$ cat src/rtl/joy_poll_sched_if.sv
// rtl/joy_poll_sched_if.sv - request/response bundle between the poll scheduler and the shared SPI master
interface joy_poll_sched_if;
    logic        spi_req;
    logic        spi_sel;
    logic        spi_done;
    logic [39:0] spi_data;

    // Scheduler side: raises requests, receives completion and data.
    modport master (
        output spi_req,
        output spi_sel,
        input  spi_done,
        input  spi_data
    );

    // SPI master side.
    modport slave (
        input  spi_req,
        input  spi_sel,
        output spi_done,
        output spi_data
    );
endinterface

$ cat src/rtl/joy_poll_sched.sv
// rtl/joy_poll_sched.sv - joystick poll scheduler and shared-SPI arbiter; second joystick enabled by JOY2_EN
module joy_poll_sched #(
    parameter int unsigned POLL_DIV = 2500000,
    parameter int unsigned GAP_CYC  = 1000,
    parameter int unsigned TIMEOUT  = 100000
) (
    input  logic                    clk,
    input  logic                    clr,
    joy_poll_sched_if.master        spi,
    output logic [9:0]              joy1_x,
    output logic [9:0]              joy1_y,
    output logic [9:0]              joy2_x,
    output logic [9:0]              joy2_y,
    output logic [2:0]              btn1,
    output logic [2:0]              btn2,
    output logic [1:0]              joy_err,
    output logic                    clk_cursor,
    output logic                    prev_clk_cursor
);

    localparam logic [23:0] POLL_LAST = 24'(POLL_DIV - 1);
    localparam logic [23:0] TMO_LOAD  = 24'(TIMEOUT - 1);
    localparam logic [9:0]  AXIS_MID  = 10'd512;
`ifdef JOY2_EN
    localparam logic [23:0] GAP_LOAD  = 24'(GAP_CYC - 1);
`endif

    typedef enum logic [2:0] {
        ST_IDLE,
        ST_REQ1,
        ST_WAIT1,
`ifdef JOY2_EN
        ST_GAP,
        ST_REQ2,
        ST_WAIT2,
`endif
        ST_PUB
    } state_t;

    state_t      state;
    state_t      state_nxt;
    logic [23:0] period_cnt;
    logic [23:0] tmo_cnt;
    logic        period_wrap;
    logic        poll_due;
    logic        tmo_hit;
    logic        req_q;
    logic        err1_q;
    logic        consume;
    logic        req_set;
    logic        req_drop;
    logic        lat1;
    logic        err1_set;
    logic        pub;
    logic [9:0]  rx_x;
    logic [9:0]  rx_y;
    logic [2:0]  rx_btn;
    logic        unused_data;
`ifdef JOY2_EN
    logic [23:0] gap_cnt;
    logic        gap_load;
    logic        lat2;
    logic        err2_set;
    logic        sel_q;
    logic        err2_q;
`else
    logic [31:0] unused_gap;
`endif

    // Byte layout of a PmodJSTK reply: low byte first, then the two high bits.
    assign rx_x        = {spi.spi_data[25:24], spi.spi_data[39:32]};
    assign rx_y        = {spi.spi_data[9:8], spi.spi_data[23:16]};
    assign rx_btn      = spi.spi_data[2:0];
    assign unused_data = ^{spi.spi_data[31:26], spi.spi_data[15:10], spi.spi_data[7:3]};

    assign period_wrap = (period_cnt == POLL_LAST);
    assign tmo_hit     = (tmo_cnt == 24'd0);
    assign spi.spi_req = req_q;

    // FSM state register
    always_ff @(posedge clk or posedge clr) begin
        if (clr) begin
            state <= ST_IDLE;
        end else begin
            state <= state_nxt;
        end
    end

    // Next state and per-state action strobes; spi_done outside the wait states is ignored
    always_comb begin
        state_nxt = state;
        consume   = 1'b0;
        req_set   = 1'b0;
        req_drop  = 1'b0;
        lat1      = 1'b0;
        err1_set  = 1'b0;
        pub       = 1'b0;
`ifdef JOY2_EN
        gap_load  = 1'b0;
        lat2      = 1'b0;
        err2_set  = 1'b0;
`endif
        case (state)
            ST_IDLE: begin
                if (poll_due) begin
                    consume   = 1'b1;
                    state_nxt = ST_REQ1;
                end
            end
            ST_REQ1: begin
                req_set   = 1'b1;
                state_nxt = ST_WAIT1;
            end
            ST_WAIT1: begin
                // A done arriving on the timeout cycle still counts as a good sample.
                if (spi.spi_done || tmo_hit) begin
                    req_drop = 1'b1;
                    lat1     = spi.spi_done;
                    err1_set = !spi.spi_done;
`ifdef JOY2_EN
                    gap_load  = 1'b1;
                    state_nxt = ST_GAP;
`else
                    state_nxt = ST_PUB;
`endif
                end
            end
`ifdef JOY2_EN
            ST_GAP: begin
                if (gap_cnt == 24'd0) begin
                    state_nxt = ST_REQ2;
                end
            end
            ST_REQ2: begin
                req_set   = 1'b1;
                state_nxt = ST_WAIT2;
            end
            ST_WAIT2: begin
                if (spi.spi_done || tmo_hit) begin
                    req_drop  = 1'b1;
                    lat2      = spi.spi_done;
                    err2_set  = !spi.spi_done;
                    state_nxt = ST_PUB;
                end
            end
`endif
            ST_PUB: begin
                pub       = 1'b1;
                state_nxt = ST_IDLE;
            end
            default: begin
                state_nxt = ST_IDLE;
            end
        endcase
    end

    // Free-running period counter; poll_due holds a single pending poll, extra wraps fold into it
    always_ff @(posedge clk or posedge clr) begin
        if (clr) begin
            period_cnt <= 24'd0;
            poll_due   <= 1'b0;
        end else begin
            period_cnt <= period_wrap ? 24'd0 : period_cnt + 24'd1;
            if (period_wrap) begin
                poll_due <= 1'b1;
            end else if (consume) begin
                poll_due <= 1'b0;
            end
        end
    end

    // Request level and timeout countdown, reloaded each time a request is raised
    always_ff @(posedge clk or posedge clr) begin
        if (clr) begin
            req_q   <= 1'b0;
            tmo_cnt <= 24'd0;
        end else if (req_set) begin
            req_q   <= 1'b1;
            tmo_cnt <= TMO_LOAD;
        end else begin
            if (req_drop) begin
                req_q <= 1'b0;
            end
            if (!tmo_hit) begin
                tmo_cnt <= tmo_cnt - 24'd1;
            end
        end
    end

    // Joystick 1 sample registers and sticky timeout flag
    always_ff @(posedge clk or posedge clr) begin
        if (clr) begin
            joy1_x <= AXIS_MID;
            joy1_y <= AXIS_MID;
            btn1   <= 3'd0;
            err1_q <= 1'b0;
        end else begin
            if (lat1) begin
                joy1_x <= rx_x;
                joy1_y <= rx_y;
                btn1   <= rx_btn;
            end
            if (err1_set) begin
                err1_q <= 1'b1;
            end
        end
    end

    // Publish strobe and its one-cycle delayed copy for the downstream edge pair
    always_ff @(posedge clk or posedge clr) begin
        if (clr) begin
            clk_cursor      <= 1'b0;
            prev_clk_cursor <= 1'b0;
        end else begin
            clk_cursor      <= pub;
            prev_clk_cursor <= clk_cursor;
        end
    end

`ifdef JOY2_EN
    // Inter-transaction gap countdown
    always_ff @(posedge clk or posedge clr) begin
        if (clr) begin
            gap_cnt <= 24'd0;
        end else if (gap_load) begin
            gap_cnt <= GAP_LOAD;
        end else if (gap_cnt != 24'd0) begin
            gap_cnt <= gap_cnt - 24'd1;
        end
    end

    // Target select, only changed when a request is raised so it is stable while spi_req is high
    always_ff @(posedge clk or posedge clr) begin
        if (clr) begin
            sel_q <= 1'b0;
        end else if (req_set) begin
            sel_q <= (state == ST_REQ2);
        end
    end

    // Joystick 2 sample registers and sticky timeout flag
    always_ff @(posedge clk or posedge clr) begin
        if (clr) begin
            joy2_x <= AXIS_MID;
            joy2_y <= AXIS_MID;
            btn2   <= 3'd0;
            err2_q <= 1'b0;
        end else begin
            if (lat2) begin
                joy2_x <= rx_x;
                joy2_y <= rx_y;
                btn2   <= rx_btn;
            end
            if (err2_set) begin
                err2_q <= 1'b1;
            end
        end
    end

    assign spi.spi_sel = sel_q;
    assign joy_err     = {err2_q, err1_q};
`else
    // Single-joystick build: second player sits centred with no buttons and no errors.
    assign spi.spi_sel = 1'b0;
    assign joy2_x      = AXIS_MID;
    assign joy2_y      = AXIS_MID;
    assign btn2        = 3'd0;
    assign joy_err     = {1'b0, err1_q};
    assign unused_gap  = GAP_CYC;
`endif

endmodule

$ cat src/flat_wrapper.sv
// flat-port wrapper written by rule: the top's interface ports become plain ports
module joy_poll_sched_flat 
#(
    parameter int unsigned POLL_DIV = 2500000,
    parameter int unsigned GAP_CYC  = 1000,
    parameter int unsigned TIMEOUT  = 100000
)
  (clk, clr, joy1_x, joy1_y, joy2_x, joy2_y, btn1, btn2, joy_err, clk_cursor, prev_clk_cursor, spi_spi_req, spi_spi_sel, spi_spi_done, spi_spi_data);
  joy_poll_sched_if spi_i ();
  input  logic clk;
  input  logic clr;
  output logic [9:0] joy1_x;
  output logic [9:0] joy1_y;
  output logic [9:0] joy2_x;
  output logic [9:0] joy2_y;
  output logic [2:0] btn1;
  output logic [2:0] btn2;
  output logic [1:0] joy_err;
  output logic clk_cursor;
  output logic prev_clk_cursor;
  output wire logic [$bits(spi_i.spi_req)-1:0] spi_spi_req;
  output wire logic [$bits(spi_i.spi_sel)-1:0] spi_spi_sel;
  input wire logic [$bits(spi_i.spi_done)-1:0] spi_spi_done;
  input wire logic [$bits(spi_i.spi_data)-1:0] spi_spi_data;
  assign spi_spi_req = spi_i.spi_req;
  assign spi_spi_sel = spi_i.spi_sel;
  assign spi_i.spi_done = spi_spi_done;
  assign spi_i.spi_data = spi_spi_data;
  joy_poll_sched #(.POLL_DIV(POLL_DIV), .GAP_CYC(GAP_CYC), .TIMEOUT(TIMEOUT)) u_core (.clk(clk), .clr(clr), .spi(spi_i), .joy1_x(joy1_x), .joy1_y(joy1_y), .joy2_x(joy2_x), .joy2_y(joy2_y), .btn1(btn1), .btn2(btn2), .joy_err(joy_err), .clk_cursor(clk_cursor), .prev_clk_cursor(prev_clk_cursor));
endmodule
$ cat config.mk
export PLATFORM = asap7
export DESIGN_NAME = joy_poll_sched_flat
export DESIGN_NICKNAME = d
export VERILOG_FILES = /design/src/rtl/joy_poll_sched_if.sv /design/src/rtl/joy_poll_sched.sv /design/src/flat_wrapper.sv
export SDC_FILE = /design/constraint.sdc
export NUM_CORES = 1
export LEC_CHECK = 0
export BUFFER_PORTS_ARGS = -buffer_cell BUFx2_ASAP7_75t_R
export CORE_MARGIN = 0.75
export CORE_UTILIZATION = 57
export CORNER = WC
export CTS_BUF_LIST = BUFx8_ASAP7_75t_R
export CTS_CLUSTER_DIAMETER = 50
export CTS_CLUSTER_SIZE = 16
export DETAILED_ROUTE_END_ITERATION = 12
export PLACE_DENSITY_LB_ADDON = 0.1
export SLEW_MARGIN = 5
export SYNTH_ARGS = -nofsm -noshare
export SYNTH_HDL_FRONTEND = slang
export SYNTH_SLANG_ARGS = --single-unit
$ cat constraint.sdc
# times in ps, capacitances in fF
create_clock -name clk -period 725 [get_ports clk]
set_input_delay 181.25 -clock clk [delete_from_list [all_inputs] [get_ports clk]]
set_output_delay 181.25 -clock clk [all_outputs]
set_load 2 [all_outputs]
## Yosys cells after proc, flatten, opt, wreduce, memory -nomap -nowiden

Index checks and enable logic that the tools add are counted.

- Latch bits: 0
- Memories: 0
- Output and inout port bits: 52
- Memory bits (read-only): 0
- Bits in writable memories: 0
- Flip-flop bits (word level): 79

- Eq/ne operators: 7
- Muxes and demuxes: 20
- Reduce and logical (&&, ||, !) cells: 7
- Magnitude comparators: 0
- $mul: 0
- Shifts and indexed selects: 0
- Add/sub/neg operators: 2
- Divide/modulo/power cells: 0
- Bitwise operators: 0

Operators with widths:

| cell | number |
|---|---|
| two-way mux 24 bit | 3 |
| adder 24 x 1 -> 24 bit, second input constant | 1 |
| equality test 24 x 22 -> 1 bit, second input constant | 1 |
| logical NOT 24 bit | 1 |
| subtractor 24 x 1 -> 24 bit, second input constant | 1 |
| two-way mux 1 bit | 14 |
| case mux 3 bit (3 select lines) | 1 |
| equality test 3 x 2 -> 1 bit, second input constant | 2 |
| two-way mux 3 bit | 2 |
| != test 2 x 1 -> 1 bit, second input constant | 2 |
| nonzero test 2 bit | 2 |
| equality test 3 x 1 -> 1 bit, second input constant | 1 |
| logical NOT 3 bit | 1 |
| != test 2 bit, second input constant | 1 |
| AND reduction 2 bit | 1 |
| logical NOT 1 bit | 1 |
| logical OR 1 bit | 1 |

## Longest topological paths before layout

Gate-level depths: netlist of the first run.

- Word-level depth: 6
- Gate-level depth with buffers: 6
- Depth with buffers taken out: 5

## Worst setup path after synthesis of the first run

Ideal clock, no wire load.

- Kind: reg-to-reg
- From: reg u_core.period_cnt[0]
- To: reg u_core.period_cnt[23]
- Arrival: 492.8 ps
- Slack: 198.0 ps
- Clock period less this slack: 527.0 ps
- Path buffers: 0
- Cell stages (with the launch flop): 6
- Cells stage by stage: DFFASRHQNx1 OR5x2 OR4x2 OR4x1 OR4x2 XOR2x2

- Longest elaborated chain between the ends: 2

RTL lines:

| element | RTL line | text |
|---|---|---|
| start, declared | joy_poll_sched.sv:42 | `logic [23:0] period_cnt;` |
| start signal, assigned | joy_poll_sched.sv:163 | `period_cnt <= period_wrap ? 24'd0 : period_cnt + 24'd1;` |
| adder 24 x 1 -> 24 bit or equality test 24 x 22 -> 1 bit (tied branches) | joy_poll_sched.sv:163, joy_poll_sched.sv:76 |  |
| two-way mux 24 bit * | joy_poll_sched.sv:163 |  |

Every way passes the cells marked *; elsewhere a longest branch is shown, timed or not.
A chain may end at the register's enable or synchronous reset.

## Worst setup path in the final report of the first run

Ends and elaborated chain as after synthesis.

==> impl_metrics.env, run 1 <==
export IMPL_clock_skew_ps=5.351
export IMPL_maxSlewHeadroom_pct=26.02
export IMPL_postSynthCellCount=380
export IMPL_drc_errors=0
export IMPL_status="completed"
export IMPL_numCtsBuffers=9
export IMPL_period_minus_slack_ps=552.9
export IMPL_setup_violations=0
export IMPL_coreArea_sq_um=97.10
export IMPL_clock_path_buffers=2
export IMPL_seq_area_frac_synth_pct=51.37
export IMPL_synthTopCellsByArea="DFFASRHQNx1, BUFx2, AO21x1"
export IMPL_dieWidth_um=11.55
export IMPL_ys_types=30
export IMPL_synth_yosys_warnings=1
export IMPL_io_buffers=52
export IMPL_grt_pass1_wl_mm=1.523
export IMPL_dieArea_sq_um=133.4
export IMPL_synth_most_common_cell="DFFASRHQNx1"
export IMPL_ant_nets=0
export IMPL_wl_per_cell_um=1.540
export IMPL_yosysTopAreaCellShare_pct=51.37
export IMPL_holdBufCountCts=0
export IMPL_n_antenna_cell=0
export IMPL_hold_viol=0
export IMPL_yosys_area_top_type="DFFASRHQNx1"
export IMPL_grt_pass1_vias=3557
export IMPL_place_congestion=0.5149
export IMPL_layoutNonFillerInstCount=580
export IMPL_fin_hold_ws_ps=72.29
export IMPL_vdd_drop_max_mv=1.054
export IMPL_busiest_layer="M2"
export IMPL_synthArstFlopShare_pct=100.0
export IMPL_via_per_inst=6.286
export IMPL_synth_commonest_cells="DFFASRHQNx1, BUFx2, INVx1, AO21x1, OA21x2"
export IMPL_cp_end_kind="register"
export IMPL_setup_tns_final_ps=0
export IMPL_drtPass1Iterations=4
export IMPL_power_mw=0.1423
export IMPL_cts_root_buffer="BUFx8"
export IMPL_preCtsSetupSlack_ps=178.6
export IMPL_gr_total_overflow=0
export IMPL_cp_arrival_ps=598
export IMPL_period_share_pct=76.26
export IMPL_critPathKind="reg -> reg"
export IMPL_clock_fmax_mhz=1809
export IMPL_final_nets=546
export IMPL_clkTransAtPathRegs_ps=26
export IMPL_leakagePower_nw=786.1
export IMPL_ys_seq_elements=78
export IMPL_drv_slew=0
export IMPL_cellPowerDensity_nw_per_um2=2118
export IMPL_clk_latency_ps=77
export IMPL_syn2layout_area_growth_pct=16.67
export IMPL_fin_ws_ps=172.1
export IMPL_drt_total_wl_um=893
export IMPL_ios=95
export IMPL_drive_above_1_share_pct=30.91
export IMPL_rows=36
export IMPL_initial_utilization_pct=59.28
export IMPL_cts_sinks=78
export IMPL_grtUsagem3_pct=17.54
export IMPL_die_height_um=11.55
export IMPL_grt_max_degree=53
export IMPL_globalRouteTotalUtil_pct=8.517
export IMPL_tightest_slew_ps=236.7
export IMPL_cap_violations=0
export IMPL_cts_tree="done"
export IMPL_worstPathRequired_ps=770
export IMPL_vias=3646
export IMPL_hpwl_um=651.5
export IMPL_worst_setup_path_start_kind="register"
export IMPL_cts_setup_buffers=0
export IMPL_cp_max_fo=6
export IMPL_grt_use_m4_pct=2.409
export IMPL_min_path_type="reg -> reg"
export IMPL_syn_area_sq_um=57.56
export IMPL_avgSynthCellArea_sq_um=0.1515
export IMPL_dp_cells=564
export IMPL_drtIter0Drc=65
export IMPL_groute_layer_m2_usage_pct=18.69
export IMPL_htreeDepth=3
export IMPL_ys_dominant_reg_cell="DFFASRHQNx1"
export IMPL_grt_setup_unrepaired="no"
export IMPL_post_cts_resized=0
worst paths after layout:
check / startpoint / endpoint / slack (ps) / cells after the start
max in group asynchronous: clr / u_core.clk_cursor$_DFF_PP0_ / 392 / 3
min reg2reg: u_core.clk_cursor$_DFF_PP0_ / u_core.prev_clk_cursor$_DFF_PP0_ / 72 / 1
min in group asynchronous: clr / u_core.period_cnt[11]$_DFF_PP0_ / 162 / 2
max reg2reg: u_core.period_cnt[0]$_DFF_PP0_ / u_core.period_cnt[23]$_DFF_PP0_ / 172 / 5
max: u_core.period_cnt[0]$_DFF_PP0_ / u_core.period_cnt[23]$_DFF_PP0_ / 172 / 5
min: u_core.clk_cursor$_DFF_PP0_ / u_core.prev_clk_cursor$_DFF_PP0_ / 72 / 1
through the flow:
step	utilization (%)	area, sq um
floorplan	-	61.98
global placement	66.79	64.85
detailed placement	66.79	64.85
CTS	69.16	67.16
global route	69.16	67.16
finish	69.16	67.16
cells in the final DEF (no fill, tap or decap), types with 17 or more instances in the layout:
| cell type | count |
|---|---|
| TIEHIx1 | 80 |
| NAND2x1 | 19 |
| TIELOx1 | 23 |
| AO21x1 | 33 |
| DFFASRHQNx1 | 78 |
| BUFx2 | 55 |
| OR3x1 | 17 |
| INVx1 | 41 |
| OA21x2 | 24 |
flip-flops by register name (all words and copies together), names as in the netlist:
| register | count |
|---|---|
| u_core.err1_q | 1 |
| u_core.clk_cursor | 1 |
| u_core.joy1_x | 10 |
| u_core.spi.spi_req | 1 |
| u_core.prev_clk_cursor | 1 |
| u_core.btn1 | 3 |
| u_core.period_cnt | 24 |
| u_core.tmo_cnt | 24 |
| u_core.state | 2 |
| u_core.joy1_y | 10 |
| u_core.poll_due | 1 |
critical path, cell delays in order (launching register included):
cell         delay [ps]
DFFASRHQNx1         120
OR5x2               104
OR4x2                90
OR4x1                79
OR4x2                76
XOR2x2               51
cells by family after synthesis:
group,Yosys count,synth area share [%]
AOI/OAI and AO/OA,86,15.40
buffers and inverters,87,9.017
DFF,78,51.37
and+or+nand+nor,104,17.65
other,2,0.1520
xor gates and xnor gates,23,6.408
power breakdown:
part	internal (mW)	switching, mW	leakage [nW]	total, mW
Combinational	0.00149	0.00650	598	0.00858
Sequential	0.0558	0	146	0.0559
Clock	0.0402	0.0376	42.2	0.0778
routing by layer:
layer | vias up | wire length [um]
M1 | 1383 | -
M3 | 214 | 453
M7 | - | 0
M2 | 1991 | 319
M6 | 0 | 0
M4 | 58 | 75
M5 | 0 | 45
layout make-up:
class / instances / area [sq um]
repair buffers: 56 / 4.097
multi-input cells: 213 / 22.72
fillers: 523 / 29.95
flip-flops and latches: 78 / 29.57
inverters: 42 / 1.866
clock buffers: 10 / 1.750
clock inverters: 6 / 0.5540
tie cells: 103 / 4.505
well taps: 72 / 2.100
(Power assumes the default switching activity.)
==> run 2, diff against run 1 <==
--- a/config.mk
+++ b/config.mk
@@ -7,7 +7,7 @@
 export LEC_CHECK = 0
 export BUFFER_PORTS_ARGS = -buffer_cell BUFx2_ASAP7_75t_R
 export CORE_MARGIN = 0.75
-export CORE_UTILIZATION = 57
+export CORE_UTILIZATION = 51
 export CORNER = WC
 export CTS_BUF_LIST = BUFx8_ASAP7_75t_R
 export CTS_CLUSTER_DIAMETER = 50
==> constraint.sdc (replaced) <==
# times in ps, capacitances in fF
create_clock -name clk -period 474 [get_ports clk]
set_input_delay 118.5 -clock clk [delete_from_list [all_inputs] [get_ports clk]]
set_output_delay 118.5 -clock clk [all_outputs]
set_load 2 [all_outputs]
==> impl_metrics.env, run 2 (same netlist as run 1, synthesis figures left out) <==
export IMPL_preCtsSetupSlack_ps=-21.97
export IMPL_holdBufCountCts=0
export IMPL_hpwl_um=726.5
export IMPL_coreArea_sq_um=111.5
export IMPL_status="finished with violations"
export IMPL_clkTransAtPathRegs_ps=25
export IMPL_fin_ws_ps=-5.815
export IMPL_critPathKind="reg -> reg"
export IMPL_clock_skew_ps=4.591
export IMPL_htreeDepth=3
export IMPL_drc_errors=0
export IMPL_wl_m4_um=79
export IMPL_drive_above_1_share_pct=35.60
export IMPL_n_antenna_cell=0
export IMPL_highest_layer="M5"
export IMPL_final_nets=583
export IMPL_cts_tree="done"
export IMPL_wl_m2_um=350
export IMPL_power_mw=0.2190
export IMPL_maxSlewHeadroom_pct=44.51
export IMPL_die_height_um=12.12
export IMPL_n_fill_cell=631
export IMPL_dieArea_sq_um=147.0
export IMPL_rr_worst_depth=5
export IMPL_globalRouteTotalUtil_pct=8.713
export IMPL_final_cell_mix="BUFx2, TIEHIx1, DFFASRHQNx1, INVx1, AO21x1"
export IMPL_drv_slew=0
export IMPL_layoutNonFillerInstCount=623
export IMPL_grt_max_degree=36
export IMPL_grt_pass1_wl_mm=1.689
export IMPL_tightest_slew_ps=177.6
export IMPL_hold_viol=0
export IMPL_rows=39
export IMPL_ant_nets=0
export IMPL_worstPathRequired_ps=521
export IMPL_syn2layout_area_growth_pct=21.86
export IMPL_vdd_drop_max_mv=2.000
export IMPL_period_share_pct=101.2
export IMPL_dieWidth_um=12.12
export IMPL_cellPowerDensity_nw_per_um2=3122
export IMPL_via_per_inst=6.239
export IMPL_cap_violations=0
export IMPL_clk_latency_ps=76
export IMPL_numCtsBuffers=9
export IMPL_grt_pass1_vias=3836
export IMPL_clock_fmax_mhz=2084
export IMPL_ios=95
export IMPL_drt_total_wl_um=996
export IMPL_grt_setup_unrepaired="yes"
export IMPL_io_buffers=52
export IMPL_place_congestion=0.5268
export IMPL_vias=3887
export IMPL_violations="setup timing"
export IMPL_period_minus_slack_ps=479.8
export IMPL_clock_path_buffers=2
export IMPL_reg_largest_list="u_core.period_cnt: 24 flops, u_core.tmo_cnt: 24 flops"
export IMPL_cts_root_buffer="BUFx8"
export IMPL_setup_tns_final_ps=-6.863
export IMPL_fin_hold_ws_ps=74.66
export IMPL_worst_setup_path_start_kind="register"
export IMPL_drtPass1Iterations=4
export IMPL_min_path_type="in -> reg"
export IMPL_cp_max_fo=4
export IMPL_leakagePower_nw=847.7
export IMPL_dp_cells=604
export IMPL_wl_m3_um=519
export IMPL_drtIter0Drc=74
export IMPL_cp_arrival_ps=526
export IMPL_gr_total_overflow=0
export IMPL_cts_sinks=78
export IMPL_cp_end_kind="register"
export IMPL_wl_per_cell_um=1.599
export IMPL_whs_path_depth=2
export IMPL_final_common_cell="BUFx2"
export IMPL_setup_violations=2
export IMPL_initial_utilization_pct=51.65
==> run 2: changes by cell type in the layout (fill, tap and decap cells not counted) <==
cell    previous run  this run
INVx3              1         3
INVx6              1         0
BUFx3              1         3
INVx5              2         1
INVx4              2         1
BUFx2             55        89
BUFx8             10        11
BUFx6f             0         1
==> run 2: what timing repair did <==
item                       in CTS  in global routing
pin swaps                       5                  2
gates resized for setup         0                  2
setup buffers                   2                  1
setup endpoints to repair       6                  5
cloned                          0                  0
==> run 2: per-stage QoR <==
stage               cell area (sq um)  util (%)
finish                          70.14     62.94
global route                    70.14     62.94
CTS                             70.04     62.85
detailed placement              67.58     60.64
global placement                67.58     60.64
floorplan                       62.01         -
==> run 2: power by group <==
group,internal (mW),total (mW),switching (mW)
clock,0.0651,0.120,0.0549
combinational,0.00259,0.0135,0.0102
sequential,0.0853,0.0855,0
==> run 2: cell type report <==
type,count,area (sq um),share of cell area [%]
sequential,78,29.57,42.15
multi-input combinational,213,22.72,32.38
timing repair buffer,93,6.896,9.832
tie,103,4.505,6.423
tap,78,2.274,3.243
clock buffer,11,1.925,2.744
inverter,42,1.866,2.661
clock inverter,5,0.3937,0.5612
==> run 2: layer usage <==
layer  track usage [%]  up-vias
M7                   0        -
M2               17.87     2147
M4               3.200       68
M5               2.897        0
M1                   -     1457
M3               18.66      215
M6                   0        0
==> run 2: final timing paths <==
check,from,endpoint,slack [ps]
setup reg to reg,u_core.period_cnt[1]$_DFF_PP0_,u_core.period_cnt[23]$_DFF_PP0_,-6
max in group asynchronous,clr,u_core.period_cnt[23]$_DFF_PP0_,259
min in group asynchronous,clr,u_core.btn1[2]$_DFFE_PP0P_,79
hold reg to reg,u_core.clk_cursor$_DFF_PP0_,u_core.prev_clk_cursor$_DFF_PP0_,75
setup / recovery,u_core.period_cnt[1]$_DFF_PP0_,u_core.period_cnt[23]$_DFF_PP0_,-6
hold / removal,spi_spi_data[32],u_core.joy1_x[0]$_DFFE_PP0P_,75
==> run 2: worst max-delay path, stage by stage (launching register included) <==
cell and delay, ps:
DFFASRHQNx1 93, OR5x2 92, OR4x2 69, OR4x1 72, OR4x2 74, XOR2x2 51
==> run 3, diff against run 2 <==
--- a/config.mk
+++ b/config.mk
@@ -5,14 +5,15 @@
 export SDC_FILE = /design/constraint.sdc
 export NUM_CORES = 1
 export LEC_CHECK = 0
-export BUFFER_PORTS_ARGS = -buffer_cell BUFx2_ASAP7_75t_R
 export CORE_MARGIN = 0.75
-export CORE_UTILIZATION = 51
+export CORE_UTILIZATION = 55
 export CORNER = WC
 export CTS_BUF_LIST = BUFx8_ASAP7_75t_R
 export CTS_CLUSTER_DIAMETER = 50
 export CTS_CLUSTER_SIZE = 16
 export DETAILED_ROUTE_END_ITERATION = 12
+export DONT_BUFFER_PORTS = 1
+export GPL_ROUTABILITY_DRIVEN = 1
 export PLACE_DENSITY_LB_ADDON = 0.1
 export SLEW_MARGIN = 5
 export SYNTH_ARGS = -nofsm -noshare
==> impl_metrics.env, run 3 (same netlist as run 1, synthesis figures left out) <==
export IMPL_status="finished with violations"
export IMPL_violations="setup timing"
export IMPL_n_antenna_cell=0
export IMPL_dp_cells=546
export IMPL_tightest_slew_ps=188.6
export IMPL_clock_fmax_mhz=2093
export IMPL_whs_path_depth=1
export IMPL_worst_setup_path_start_kind="register"
export IMPL_ant_nets=0
export IMPL_final_cell_mix="TIEHIx1, DFFASRHQNx1, INVx1, AO21x1, BUFx2"
export IMPL_hold_viol=0
export IMPL_reg_largest_list="u_core.period_cnt: 24 flops, u_core.tmo_cnt: 24 flops"
export IMPL_worstPathCellList="OR5x2 > OR4x2 > OR4x1 > OR4x2 > XOR2x2"
export IMPL_drtPass1Iterations=3
export IMPL_period_minus_slack_ps=477.8
export IMPL_maxSlewHeadroom_pct=41.05
export IMPL_grt_max_degree=42
export IMPL_min_path_type="in -> reg"
export IMPL_cp_num_cells=5
export IMPL_cpMostUsedCell="OR4x2"
export IMPL_clock_skew_ps=4.242
export IMPL_vias=3623
export IMPL_syn2layout_area_growth_pct=14.69
export IMPL_rr_worst_depth=5
export IMPL_slowest_stage="DFFASRHQNx1"
export IMPL_worst_path_buf_inv=0
export IMPL_numCtsBuffers=9
export IMPL_drive_above_1_share_pct=28.07
export IMPL_worstPathRequired_ps=521
export IMPL_cts_root_buffer="BUFx8"
export IMPL_final_core_util_pct=64.75
export IMPL_final_common_cell="TIEHIx1"
export IMPL_cap_violations=0
export IMPL_cts_setup_buffers=0
export IMPL_fin_ws_ps=-3.769
export IMPL_cts_tree="done"
export IMPL_rows=37
export IMPL_clk_latency_ps=76
export IMPL_finalInstanceArea_sq_um=66.02
export IMPL_cp_arrival_ps=525
export IMPL_setup_violations=1
export IMPL_clkTransAtPathRegs_ps=26
export IMPL_vdd_drop_max_mv=2.034
export IMPL_wl_per_cell_um=1.667
export IMPL_placed_area_sq_um=63.60
export IMPL_drc_errors=0
export IMPL_initial_utilization_pct=56.46
export IMPL_holdBufCountCts=0
export IMPL_period_share_pct=100.8
export IMPL_crit_reg2reg_launch="u_core.period_cnt[0]$_DFF_PP0_"
export IMPL_drtIter0Drc=62
export IMPL_leakagePower_nw=763.6
export IMPL_place_congestion=0.5265
export IMPL_drv_slew=0
export IMPL_cts_sinks=78
export IMPL_slowest_delay_ps=94
export IMPL_clock_path_buffers=2
export IMPL_die_height_um=11.73
export IMPL_power_mw=0.2154
export IMPL_n_fill_cell=562
export IMPL_gr_total_overflow=0
export IMPL_r2r_slack_ps=-4
export IMPL_cp_max_fo=3
export IMPL_hpwl_um=675.5
export IMPL_layoutNonFillerInstCount=562
export IMPL_grt_pass1_vias=3415
export IMPL_via_per_inst=6.447
export IMPL_timing_rr_end="u_core.period_cnt[23]$_DFF_PP0_"
export IMPL_globalRouteTotalUtil_pct=8.655
export IMPL_final_nets=526
export IMPL_worstSetupEndpoint="u_core.period_cnt[23]$_DFF_PP0_"
export IMPL_coreArea_sq_um=102.0
export IMPL_htreeDepth=3
export IMPL_dieWidth_um=11.73
export IMPL_grt_setup_unrepaired="yes"
export IMPL_fin_hold_ws_ps=49.05
export IMPL_cp_end_kind="register"
export IMPL_io_buffers=0
export IMPL_startpoint="u_core.period_cnt[0]$_DFF_PP0_"
export IMPL_cellPowerDensity_nw_per_um2=3263
export IMPL_critPathKind="reg -> reg"
export IMPL_drt_total_wl_um=937
export IMPL_grt_pass1_wl_mm=1.550
export IMPL_ios=95
export IMPL_dieArea_sq_um=137.6
export IMPL_path_delay_family="simple AND/OR/NAND/NOR gates"
-- run 3: changes by cell type in the layout (fill, tap and decap cells not counted) --
cell | previous run | this run
BUFx6f | 1 | 3
BUFx2 | 89 | 33
BUFx3 | 3 | 0
BUFx8 | 11 | 10
INVx3 | 3 | 2
OR2x6 | 0 | 1
OR2x4 | 2 | 1
INVx6 | 0 | 2
-- run 3: layer usage --
metal | up-vias | wire length (um) | track usage (%)
M7 | - | 0 | 0
M6 | 0 | 0 | 0
M5 | 2 | 55 | 3.600
M1 | 1343 | - | -
M4 | 69 | 64 | 2.529
M3 | 180 | 454 | 16.86
M2 | 2029 | 362 | 19.81
-- run 3: stage by stage --
stage / setup slack, ps / TNS [ps]
2_1_floorplan: -52.97 / -151.3
3_3_place_gp: -6.839 / -15.91
3_5_place_dp: -10.23 / -22.63
4_1_cts: -7.106 / -7.106
5_1_grt: -10.59 / -10.59
6_report: -3.769 / -3.769
-- run 3: final cells by class --
cell class                 count  area (sq um)  share of cell area, %
inverter                      42         1.866                  2.827
multi-input combinational    213         22.77                  34.50
sequential                    78         29.57                  44.79
tie                          103         4.505                  6.824
clock buffer                  10         1.750                  2.650
timing repair buffer          36         2.843                  4.307
tap                           74         2.158                  3.269
clock inverter                 6        0.5540                 0.8392
-- run 3: repair_timing --
action / in CTS / in global routing
gates resized for setup: 2 / 0
endpoints found under the setup margin: 3 / 1
pin swaps: 7 / 1
-- run 3: worst min-delay path by stage --
stage	start	endpoint
finish	spi_spi_data[21]	u_core.joy1_y[5]$_DFFE_PP0P_
global route	spi_spi_data[21]	u_core.joy1_y[5]$_DFFE_PP0P_
CTS	spi_spi_data[36]	u_core.joy1_x[4]$_DFFE_PP0P_
detailed placement	u_core.err1_q$_DFFE_PP0P_	u_core.err1_q$_DFFE_PP0P_
global placement	u_core.err1_q$_DFFE_PP0P_	u_core.err1_q$_DFFE_PP0P_
floorplan	u_core.err1_q$_DFFE_PP0P_	u_core.err1_q$_DFFE_PP0P_
-- run 3: power breakdown --
group	total [mW]	internal (mW)	switching (mW)	leakage [nW]
Combinational	0.00956	0.000378	0.00860	575
Clock	0.120	0.0616	0.0588	42.2
Sequential	0.0854	0.0853	0	146
